## src/rtl/paritysel_pkg.sv

```systemverilog
// Shared constants and types for the parity-select mux and its feeder.
// Bank parity mapping and counter widths live here.
package paritysel_pkg;

    localparam int SEL_W = 4;
    localparam int OCC_W = 2;

    localparam logic BANK_A = 1'b0;
    localparam logic BANK_B = 1'b1;

    typedef logic [SEL_W-1:0] cnt_t;

endpackage

```

## src/rtl/paritysel_bank.sv

```systemverilog
// One ping-pong bank: data register plus full flag.
// clr empties the bank but keeps the stored word.
module paritysel_bank
    import paritysel_pkg::*;
#(
    parameter int WIDTH = 8
) (
    input  logic             clk,
    input  logic             rst_n,
    input  logic             clr,
    input  logic             wr_en,
    input  logic             rd_en,
    input  logic [WIDTH-1:0] d,
    output logic [WIDTH-1:0] q,
    output logic             full
);

    always_ff @(posedge clk or negedge rst_n) begin
        if (!rst_n) begin
            q    <= '0;
            full <= 1'b0;
        end else if (clr) begin
            full <= 1'b0;
        end else if (wr_en) begin
            q    <= d;
            full <= 1'b1;
        end else if (rd_en) begin
            full <= 1'b0;
        end
    end

endmodule

```

## src/rtl/paritysel_pingpong_feeder.sv

```systemverilog
// Feeds the parity-select mux: even words to bank A, odd to bank B.
// sel tracks the oldest unread word; wr_cnt tracks the next slot.
module paritysel_pingpong_feeder
    import paritysel_pkg::*;
#(
    parameter  int WIDTH   = 8,
    localparam int T_WIDTH = WIDTH - 1
) (
    input  logic             clk,
    input  logic             rst_n,
    input  logic             flush,
    input  logic             in_valid,
    output logic             in_ready,
    input  logic [T_WIDTH:0] in_data,
    output logic [SEL_W-1:0] sel,
    output logic [T_WIDTH:0] data_a,
    output logic [T_WIDTH:0] data_b,
    output logic             out_valid,
    input  logic             out_ready,
    output logic [OCC_W-1:0] occupancy
);

    cnt_t       wr_cnt;
    logic       full_a;
    logic       full_b;
    logic [1:0] full;
    logic       wr_fire;
    logic       rd_fire;
    logic       wr_a;
    logic       wr_b;
    logic       rd_a;
    logic       rd_b;

    assign full = {full_b, full_a};

    // Both handshake flags come from registers only.
    assign in_ready  = !full[wr_cnt[0]];
    assign out_valid = full[sel[0]];
    assign occupancy = OCC_W'(full_a) + OCC_W'(full_b);

    assign wr_fire = in_valid && in_ready;
    assign rd_fire = out_valid && out_ready;

    assign wr_a = wr_fire && (wr_cnt[0] == BANK_A);
    assign wr_b = wr_fire && (wr_cnt[0] == BANK_B);
    assign rd_a = rd_fire && (sel[0] == BANK_A);
    assign rd_b = rd_fire && (sel[0] == BANK_B);

    always_ff @(posedge clk or negedge rst_n) begin
        if (!rst_n) begin
            wr_cnt <= '0;
            sel    <= '0;
        end else if (flush) begin
            wr_cnt <= '0;
            sel    <= '0;
        end else begin
            if (wr_fire) wr_cnt <= wr_cnt + 1'b1;
            if (rd_fire) sel    <= sel + 1'b1;
        end
    end

    paritysel_bank #(.WIDTH(WIDTH)) u_bank_a (
        .clk   (clk),
        .rst_n (rst_n),
        .clr   (flush),
        .wr_en (wr_a),
        .rd_en (rd_a),
        .d     (in_data),
        .q     (data_a),
        .full  (full_a)
    );

    paritysel_bank #(.WIDTH(WIDTH)) u_bank_b (
        .clk   (clk),
        .rst_n (rst_n),
        .clr   (flush),
        .wr_en (wr_b),
        .rd_en (rd_b),
        .d     (in_data),
        .q     (data_b),
        .full  (full_b)
    );

endmodule
```

## config.mk

```make
export PLATFORM = ihp-sg13g2
export DESIGN_NAME = paritysel_pingpong_feeder
export DESIGN_NICKNAME = d
export VERILOG_FILES = /design/src/rtl/paritysel_pkg.sv /design/src/rtl/paritysel_bank.sv /design/src/rtl/paritysel_pingpong_feeder.sv
export SDC_FILE = /design/constraint.sdc
export NUM_CORES = 1
export LEC_CHECK = 0
export CELL_PAD_IN_SITES_DETAIL_PLACEMENT = 1
export CELL_PAD_IN_SITES_GLOBAL_PLACEMENT = 1
export CORE_AREA = 18 18 81 84
export DETAILED_ROUTE_END_ITERATION = 10
export DIE_AREA = 0 0 99 102
export DONT_BUFFER_PORTS = 1
export GPL_ROUTABILITY_DRIVEN = 0
export GPL_TIMING_DRIVEN = 0
export PLACE_DENSITY = 0.76
export SLEW_MARGIN = 30
export SYNTH_ARGS = -nofsm -noshare
export SYNTH_HDL_FRONTEND = slang
export SYNTH_SLANG_ARGS = --single-unit
```

## constraint.sdc

```tcl
create_clock -name clk -period 1.3 [get_ports clk]
set_input_delay 0.26 -clock clk [delete_from_list [all_inputs] [get_ports clk]]
set_output_delay 0.26 -clock clk [all_outputs]
set_load 0.03 [all_outputs]
```

==> results of run 1 <==
stage by stage:
step | setup WS [ns] | power (mW)
final | 0.151 | 1.73
after global routing | 0.0656 | 1.80
after CTS | 0.0241 | 1.74
after detailed placement | -0.0175 | 1.53
after global placement | 0.0472 | 1.52
after floorplan | 0.254 | 1.47
per-layer routing:
| layer | vias to the layer above | GRT usage, % |
|---|---|---|
| Metal1 | 294 | - |
| Metal2 | 253 | 12.7 |
| Metal3 | 2 | 7.25 |
| Metal4 | 0 | 0 |
| Metal5 | - | 0 |
timing repair:
| action | CTS | global route |
|---|---|---|
| hold buffers | 0 | 0 |
| setup endpoints to repair | 0 | 9 |
| gates resized for setup | 0 | 3 |
final cells by class:
| cell class | instances | area [µm²] | share of cell area (%) |
|---|---|---|---|
| plain buffers | 2 | 38.1 | 2.03 |
| clock buffers | 5 | 45.4 | 2.42 |
| clock inverters | 1 | 5.44 | 0.290 |
| inverters | 3 | 16.3 | 0.871 |
| multi-input cells | 46 | 610 | 32.5 |
| flip-flops and latches | 23 | 1130 | 60.1 |
| repair buffers | 4 | 32.7 | 1.74 |
cells by family (layout without fill, tap and decap cells):
kind of cell              Yosys count  in the layout  share of synthesized area, %
buffers and inverters               5             15                          3.05
AOI/OAI and AO/OA                   7              7                          3.96
muxes                              16             16                          16.3
and+or+nand+nor                    20             20                          11.2
DFF                                23             23                          63.1
xor gates and xnor gates            3              3                          2.44
power breakdown:
| group | internal [mW] | total, mW | switching, mW |
|---|---|---|---|
| logic | 0.0918 | 0.142 | 0.0506 |
| clock network | 0.0793 | 0.222 | 0.143 |
| registers | 1.15 | 1.36 | 0.214 |
sequential cells by signal, summed over array words and instances (netlist names):
| name | cells |
|---|---|
| wr_cnt | 1 |
| u_bank_b.q | 8 |
| u_bank_b.full | 1 |
| u_bank_a.q | 8 |
| u_bank_a.full | 1 |
| sel | 4 |
worst paths after layout:
check                              start            end  slack, ns  cells after the start
max                        u_bank_b.full   occupancy[0]       0.15                      3
min                                rst_n         sel[1]       0.14                      0
max reg2reg                u_bank_b.full  u_bank_b.q[5]       0.17                      6
min reg2reg                    wr_cnt[0]      wr_cnt[0]       0.37                      2
max in group asynchronous          rst_n  u_bank_b.q[0]       1.11                      0
min in group clk                   flush         sel[2]       0.15                      2
cell usage in the layout (no fill, tap or decap):
cell / synthesis / final
dfrbpq_1: 23 / 23
mux2_1: 16 / 16
buf_2: 0 / 7
nor2_1: 5 / 5
inv_1: 3 / 4
nand2b_1: 4 / 4
and2_1: 2 / 2
xor2_1: 2 / 2
a21oi_1: 3 / 2
a22oi_1: 2 / 2
buf_1: 0 / 2
buf_4: 1 / 1
a21oi_2: 0 / 1
nor2b_1: 1 / 1
a21o_1: 1 / 1
buf_8: 1 / 1
nor4_2: 1 / 1
nand4_1: 1 / 1
o21ai_1: 1 / 1
or3_1: 1 / 1
nor3_2: 1 / 1
nand3b_1: 1 / 1
or2_1: 1 / 1
nand2_1: 1 / 1
nand3_1: 1 / 1
xnor2_1: 1 / 1
worst max-delay path, stage by stage, from the launching register on:
cell and delay, ns:
dfrbpq_1 0.20, buf_4 0.08, buf_2 0.12, xor2_1 0.28
==> impl_metrics.toml, run 1 <==
[global_routing]
grt_usage_pct = 4.85
grt_overflow = 0
grt_pass1_vias = 585
grt_max_degree = 24
grt_pass1_wl_mm = 4.85
antenna_found_initial = 0

[finish]
drive_gt1_share_pct = 14.3
n_antenna_cell = 0
design_area_mm2 = 0.00187
nets = 98
fillCellCount = 253
area_growth_pct = 4.98
stdcell_count = 84
fin_util_pct = 46.7

[route]
ant_nets = 0
drt-pass1-iter-count = 2
routed.top_layer = "Metal4"
wirelength_mm = 3.27
dr_total_vias = 549
wl_per_cell_um = 38.9
wl_metal3_mm = 1.38
drc = 0
route.metal4.wl_um = 9
wl_metal2_mm = 1.89
drt_iter0_markers = 21
detail_route.vias_per_cell = 6.54

[placed_design]
dp_hpwl_mm = 2.50
dpl.cell_count = 78
placed_area_mm2 = 0.00181
portBuffers = 0

[setup_path]
critPathKind = "flip-flop to primary output"
end_kind = "primary output"
worstPathMaxFanout = 8
cp-start-kind = "flip-flop"
crit_required_ns = 1.04
crit_arrival_ns = 0.89

[clock_network]
path_clk_slew_ns = 0.08
numCtsBuffers = 5
clock_latency_ns = 0.21
cts_tree = "done"
numClockSinks = 23
htree_levels = 2
clk_path_buf_depth = 2
post_cts.repair.setup_buffers = 0
clock-root-buffer = "buf_2"

[logic_synthesis]
ys_top_cells_by_count = "23 x dfrbpq_1, 16 x mux2_1, 5 x nor2_1"
synth_area_leader_cell = "dfrbpq_1"
yosysUniqueCellTypes = 23
avgSynthCellArea_um2 = 24.1
synth.area.top_cells = "dfrbpq_1 63%, mux2_1 16%, nand2b_1 2.0%, nor2_1 2.0%, xor2_1 1.6%"
synth_nets = 87
yosys_warnings = 1
syn_inst = 74
ys_dominant_reg_cell = "dfrbpq_1"
synth_top_area_share_pct = 63.1
seq_area_frac_synth_pct = 63.1
ys_seq_elements = 23
yosysMostFrequentCell = "dfrbpq_1"
syn-cell-area_mm2 = 0.00179

[timing]
drv_slew = 0
hold_viol = 0
tightest_slew_ns = 0.289
slew_headroom_pct = 88.5
rsz0062_at_grt = "no"
drv_fanout = 0
fin_setup_tns_ns = 0
fin_crit_sh_pct = 88.4
finalClockSkew_ns = 0.0174
holdWs_ns = 0.145
max_freq_mhz = 870
min_period_ns = 1.15
setup_viol = 0

[floorplan]
die_y_um = 102
fp-row-count = 17
n_tap_cell = 0
initial_utilization_pct = 44.5
die_area_mm2 = 0.0101
core_area_mm2 = 0.00401
die_w_um = 99
io_pins = 37

[outcome]
status = "finished clean"

[pwr]
p_per_area_mw_per_mm2 = 922
vdd_drop_max_mv = 2.66
leakage_nw = 136

[run]
maxCapViolCount = 0

[worst_hold_path]
min_path_type = "input port to asynchronous set/reset pin"
Power figures use the tool's default switching activity.
==> inputs of run 2 (changes only) <==
--- a/config.mk
+++ b/config.mk
@@ -5,15 +5,15 @@
 export SDC_FILE = /design/constraint.sdc
 export NUM_CORES = 1
 export LEC_CHECK = 0
+export ABC_AREA = 1
 export CELL_PAD_IN_SITES_DETAIL_PLACEMENT = 1
 export CELL_PAD_IN_SITES_GLOBAL_PLACEMENT = 1
-export CORE_AREA = 18 18 81 84
+export CORE_UTILIZATION = 46
 export DETAILED_ROUTE_END_ITERATION = 10
-export DIE_AREA = 0 0 99 102
 export DONT_BUFFER_PORTS = 1
 export GPL_ROUTABILITY_DRIVEN = 0
 export GPL_TIMING_DRIVEN = 0
-export PLACE_DENSITY = 0.76
+export PLACE_DENSITY = 0.8
 export SLEW_MARGIN = 30
 export SYNTH_ARGS = -nofsm -noshare
 export SYNTH_HDL_FRONTEND = slang
==> run 2 against run 1 <==
Against the previous run:
- utilization rose by 4.7 points
- die area fell by 1.5%
- non-clock buffer count rose by 2
- routed wire length rose by 10%
- area after synthesis rose by 7.9%
- critical path depth fell by 2
- synthesized cell count rose by 54%
- power rose by 8.4%
- first-iteration DRC count rose to 2.5 times the previous value
- sequential share of layout area fell by 3.8 points
- critical path type unchanged
- critical endpoint is now out_valid
==> impl_metrics.toml, run 2 <==
[timing]
fin_setup_tns_ns = 0
setup_viol = 0
rsz0062_at_grt = "no"
drv_slew = 0
drv_fanout = 0
fin_crit_sh_pct = 87.7
finalClockSkew_ns = 0.00630
slew_headroom_pct = 85.9
hold_viol = 0
max_freq_mhz = 877
min_period_ns = 1.14
tightest_slew_ns = 0.353

[setup_path]
cpPeakStageDelay_ns = 0.36
cp-start-kind = "flip-flop"
critPathKind = "flip-flop to primary output"
worstPathMaxFanout = 8
crit_chain = "o21ai_1"
end_kind = "primary output"
worst_path_max_delay_cell = "o21ai_1"
path_depth = 1
worst_r2r_path_depth = 8
critPathBufInv = 0
crit_arrival_ns = 0.88
crit_required_ns = 1.04
timing.rr.start = "u_bank_b.full"
startpoint = "sel[0]"
worst_path_dominant_cell_family = "compound AO/OA/AOI/OAI gates"

[pwr]
power_mw = 1.87
p_seq_share_pct = 77.7
leakage_nw = 114
vdd_drop_max_mv = 6.22
swShare_pct = 27.4
switchingPower_mw = 0.513
clkPwrFrac_pct = 12.0
comb_power_share_pct = 10.3
p_per_area_mw_per_mm2 = 937
p_int_mw = 1.36

[route]
wl_per_cell_um = 29.3
drc = 0
route.metal4.wl_um = 32
ant_nets = 0
wl_metal3_mm = 1.47
drt-pass1-iter-count = 4
wl_metal2_mm = 2.10
detail_route.vias_per_cell = 6.03
drt_iter0_markers = 53
wirelength_mm = 3.60
dr_total_vias = 742

[clock_network]
clk_path_buf_depth = 2
numClockSinks = 23
ctsResizeCount = 0
clock_latency_ns = 0.20
path_clk_slew_ns = 0.07
hold_buffers = 0
post_cts.repair.setup_buffers = 0
htree_levels = 2
cts_tree = "done"
numCtsBuffers = 5
clock-root-buffer = "buf_2"

[run]
maxCapViolCount = 0

[logic_synthesis]
yosys_warnings = 1
synth_nets = 127
avgSynthCellArea_um2 = 16.9
yosysUniqueCellTypes = 14
ys_top_cells_by_count = "30 x nand2_1, 23 x dfrbpq_1, 18 x o21ai_1"
seq_area_frac_synth_pct = 58.5
ys_dominant_reg_cell = "dfrbpq_1"
syn_inst = 114
synth_top_area_share_pct = 58.5
ys_seq_elements = 23
synth_area_leader_cell = "dfrbpq_1"
synth.area.top_cells = "dfrbpq_1 58%, nand2_1 11%, o21ai_1 8.5%, nand3_1 5.6%, inv_1 3.4%"
yosysMostFrequentCell = "nand2_1"
syn-cell-area_mm2 = 0.00193

[worst_hold_path]
min_path_type = "input port to asynchronous set/reset pin"

[outcome]
status = "finished clean"

[global_routing]
grt_pass1_vias = 816
grt_usage_pct = 5.70
antenna_found_initial = 0
grt_pass1_wl_mm = 5.72
grt_overflow = 0
grt_max_degree = 24

[floorplan]
die_w_um = 99.7
core_area_mm2 = 0.00389
io_pins = 37
die_y_um = 99.7
n_tap_cell = 0
die_area_mm2 = 0.00994
initial_utilization_pct = 49.5
fp-row-count = 16

[finish]
n_antenna_cell = 0
nets = 137
area_growth_pct = 3.77
final_common_cell = "nand2_1"
final_cell_mix = "30 x nand2_1, 23 x dfrbpq_1, 18 x o21ai_1"
fillCellCount = 270
top_regs = "u_bank_a.q (8), u_bank_b.q (8), sel (4)"
drive_gt1_share_pct = 11.4
fin_util_pct = 51.4

[placed_design]
portBuffers = 0
dp_hpwl_mm = 2.83
-- run 2: cell families (layout without fill, tap and decap cells) --
family	after synthesis	after routing	share of synthesized area (%)
and+or+nand+nor	48	48	19.7
xor gates and xnor gates	1	1	0.753
DFF	23	23	58.5
AOI/OAI and AO/OA	21	21	9.89
buffers and inverters	21	30	11.2
-- run 2: worst paths after layout --
path	slack (ns)	to
setup / recovery	0.16	out_valid
hold / removal	0.15	u_bank_a.q[3]
setup reg to reg	0.18	u_bank_b.q[7]
hold reg to reg	0.34	wr_cnt[0]
max in group asynchronous	1.12	u_bank_b.q[2]
min in group clk	0.17	sel[0]
-- run 2: metal layers --
metal	vias up	part of all wire [%]	track usage [%]
Metal1	397	-	-
Metal3	6	41	8.02
Metal5	-	0	0
Metal2	339	58	15.8
Metal4	0	0.89	0
-- run 2: power by group through the flow --
| stage | logic [mW] | clock network, mW | registers, mW |
|---|---|---|---|
| 6_report | 0.193 | 0.225 | 1.45 |
| 5_1_grt | 0.221 | 0.260 | 1.48 |
| 4_1_cts | 0.195 | 0.232 | 1.47 |
| 3_5_place_dp | 0.196 | 0 | 1.48 |
| 3_3_place_gp | 0.180 | 0 | 1.48 |
| 2_1_floorplan | 0.160 | 0 | 1.44 |
-- run 2: area by class of cell --
| class | count | area [µm²] | area share [%] |
|---|---|---|---|
| buffer | 5 | 107 | 5.35 |
| clock inverter | 1 | 5.44 | 0.272 |
| multi-input combinational | 70 | 584 | 29.2 |
| timing repair buffer | 3 | 21.8 | 1.09 |
| inverter | 16 | 109 | 5.44 |
| clock buffer | 5 | 45.4 | 2.27 |
| sequential | 23 | 1130 | 56.4 |
-- run 2: stage by stage --
stage,hold slack [ns],instance area (µm²),setup WS [ns],std cells
2_1_floorplan,0.302,1930,0.451,114
3_3_place_gp,0.311,1930,0.348,114
3_5_place_dp,0.318,1950,0.137,117
4_1_cts,0.154,2000,0.137,123
5_1_grt,0.125,2000,0.0640,123
6_report,0.152,2000,0.160,123
==> inputs of run 3 (changes only) <==
--- a/config.mk
+++ b/config.mk
@@ -8,12 +8,12 @@
 export ABC_AREA = 1
 export CELL_PAD_IN_SITES_DETAIL_PLACEMENT = 1
 export CELL_PAD_IN_SITES_GLOBAL_PLACEMENT = 1
-export CORE_UTILIZATION = 46
+export CORE_UTILIZATION = 42
 export DETAILED_ROUTE_END_ITERATION = 10
 export DONT_BUFFER_PORTS = 1
 export GPL_ROUTABILITY_DRIVEN = 0
 export GPL_TIMING_DRIVEN = 0
-export PLACE_DENSITY = 0.8
+export PLACE_DENSITY = 0.77
 export SLEW_MARGIN = 30
 export SYNTH_ARGS = -nofsm -noshare
 export SYNTH_HDL_FRONTEND = slang
==> constraint.sdc (replaced) <==
create_clock -name clk -period 1 [get_ports clk]
set_input_delay 0.2 -clock clk [delete_from_list [all_inputs] [get_ports clk]]
set_output_delay 0.2 -clock clk [all_outputs]
set_load 0.03 [all_outputs]
==> run 3 against run 2 <==
Against the previous run:
- sequential cell count unchanged
- clock skew up 0.0015 ns
- critical endpoint unchanged
- via count up 3.6%
- combinational power up 51%
- die area up 6.1%
- sequential power up 31%
- first-iteration DRC count down 36%
- sequential share of layout area down 3.4 points
- highest routed layer unchanged
- utilization down 1.8 points
- largest cell class unchanged
- critical path depth unchanged
==> impl_metrics.toml, run 3 (synthesized netlist as in run 2, its figures left out) <==
[outcome]
status = "finished clean"

[finish]
area_growth_pct = 11.2
design_area_mm2 = 0.00214
final_common_cell = "nand2_1"
top_regs = "u_bank_a.q (8), u_bank_b.q (8), sel (4)"
final_cell_mix = "30 x nand2_1, 19 x dfrbpq_1, 18 x o21ai_1"
fin_util_pct = 49.6
drive_gt1_share_pct = 16.0
n_antenna_cell = 0
nets = 145

[setup_path]
critPathBufInv = 0
critPathKind = "flip-flop to primary output"
startpoint = "sel[0]"
end_kind = "primary output"
cpPeakStageDelay_ns = 0.32
worst_path_max_delay_cell = "o21ai_1"
worstPathMaxFanout = 8
cp-start-kind = "flip-flop"
crit_arrival_ns = 0.78
timing.rr.start = "u_bank_a.full"
crit_chain = "o21ai_1"
worst_path_dominant_cell_family = "compound AO/OA/AOI/OAI gates"
crit_required_ns = 0.80

[clock_network]
clk_path_buf_depth = 2
numClockSinks = 23
clock_latency_ns = 0.20
clock-root-buffer = "buf_2"
cts_tree = "done"
path_clk_slew_ns = 0.07
numCtsBuffers = 5
htree_levels = 2
hold_buffers = 0

[timing]
fin_setup_tns_ns = 0
setup_viol = 0
max_freq_mhz = 1020
drv_fanout = 0
drv_slew = 0
slew_headroom_pct = 86.1
finalClockSkew_ns = 0.00777
rsz0062_at_grt = "yes"
tightest_slew_ns = 0.348
min_period_ns = 0.978
fin_crit_sh_pct = 97.8
hold_viol = 0

[floorplan]
fp-row-count = 17
die_y_um = 103
initial_utilization_pct = 44.6
die_w_um = 103
die_area_mm2 = 0.0106
n_tap_cell = 0
io_pins = 37
core_area_mm2 = 0.00432

[route]
route.metal4.wl_um = 30
wl_metal2_mm = 2.24
dr_total_vias = 769
wl_per_cell_um = 29.5
wirelength_mm = 3.87
drc = 0
drt_iter0_markers = 34
wl_metal3_mm = 1.59
ant_nets = 0
drt-pass1-iter-count = 4
detail_route.vias_per_cell = 5.87

[pwr]
leakage_nw = 131
p_per_area_mw_per_mm2 = 1160
clkPwrFrac_pct = 11.9
p_int_mw = 1.80
comb_power_share_pct = 11.7
switchingPower_mw = 0.685
vdd_drop_max_mv = 8.65
p_seq_share_pct = 76.3
power_mw = 2.49
swShare_pct = 27.6

[placed_design]
portBuffers = 0
placed_area_mm2 = 0.00195
dp_hpwl_mm = 2.82

[global_routing]
grt_max_degree = 24
grt_pass1_vias = 850
grt_pass1_wl_mm = 5.82
grt_overflow = 0
grt_usage_pct = 5.21
antenna_found_initial = 0

[worst_hold_path]
min_path_type = "input port to asynchronous set/reset pin"

[run]
maxCapViolCount = 0
==> run 3: cell count changes in the layout (fill, tap and decap cells not counted), sizes merged <==
| cell | before | now |
|---|---|---|
| buf | 13 | 21 |
==> run 3: stage by stage <==
step           hold slack (ns)  cells  worst slack (ns)
2_1_floorplan            0.297    114             0.151
3_3_place_gp             0.305    114            0.0602
3_5_place_dp             0.306    117            -0.140
4_1_cts                 0.0878    124           0.00132
5_1_grt                 0.0600    131           -0.0641
6_report                0.0933    131            0.0221
==> run 3: power by group through the flow <==
stage | Clock, mW | Sequential (mW) | Combinational (mW)
final | 0.296 | 1.90 | 0.292
after floorplan | 0 | 1.87 | 0.208
after global routing | 0.351 | 1.92 | 0.333
after global placement | 0 | 1.92 | 0.234
after CTS | 0.305 | 1.91 | 0.262
after detailed placement | 0 | 1.93 | 0.254
==> run 3: area by class of cell <==
class                           count  area, µm²
Sequential cell                    23       1130
Buffer                              5        125
Clock buffer                        5       45.4
Timing Repair Buffer               11        134
Clock inverter                      1       5.44
Multi-Input combinational cell     70        590
Inverter                           16        109
Fill cell                         313       2180
==> run 3: final timing paths <==
kind	endpoint	slack (ns)	cells past startpoint
max in group asynchronous	u_bank_b.q[6]	0.88	0
worst max register to register	u_bank_a.q[0]	0.04	7
min in group clk	u_bank_a.q[5]	0.12	2
worst max-delay path	out_valid	0.02	1
worst min register to register	wr_cnt[0]	0.32	2
worst min-delay path	u_bank_a.q[6]	0.09	0
==> run 3: layer usage <==
| layer | vias up | share of wire [%] | GRT usage (%) |
|---|---|---|---|
| Metal1 | 413 | - | - |
| Metal3 | 9 | 41 | 8.02 |
| Metal5 | - | 0 | 0 |
| Metal4 | 0 | 0.78 | 0 |
| Metal2 | 347 | 58 | 13.6 |
==> run 3: repair_timing <==
| action | CTS | global route |
|---|---|---|
| endpoints found under the setup margin | 21 | 18 |
| pin swaps | 1 | 3 |
| setup buffers | 1 | 8 |
| gates resized for setup | 7 | 7 |
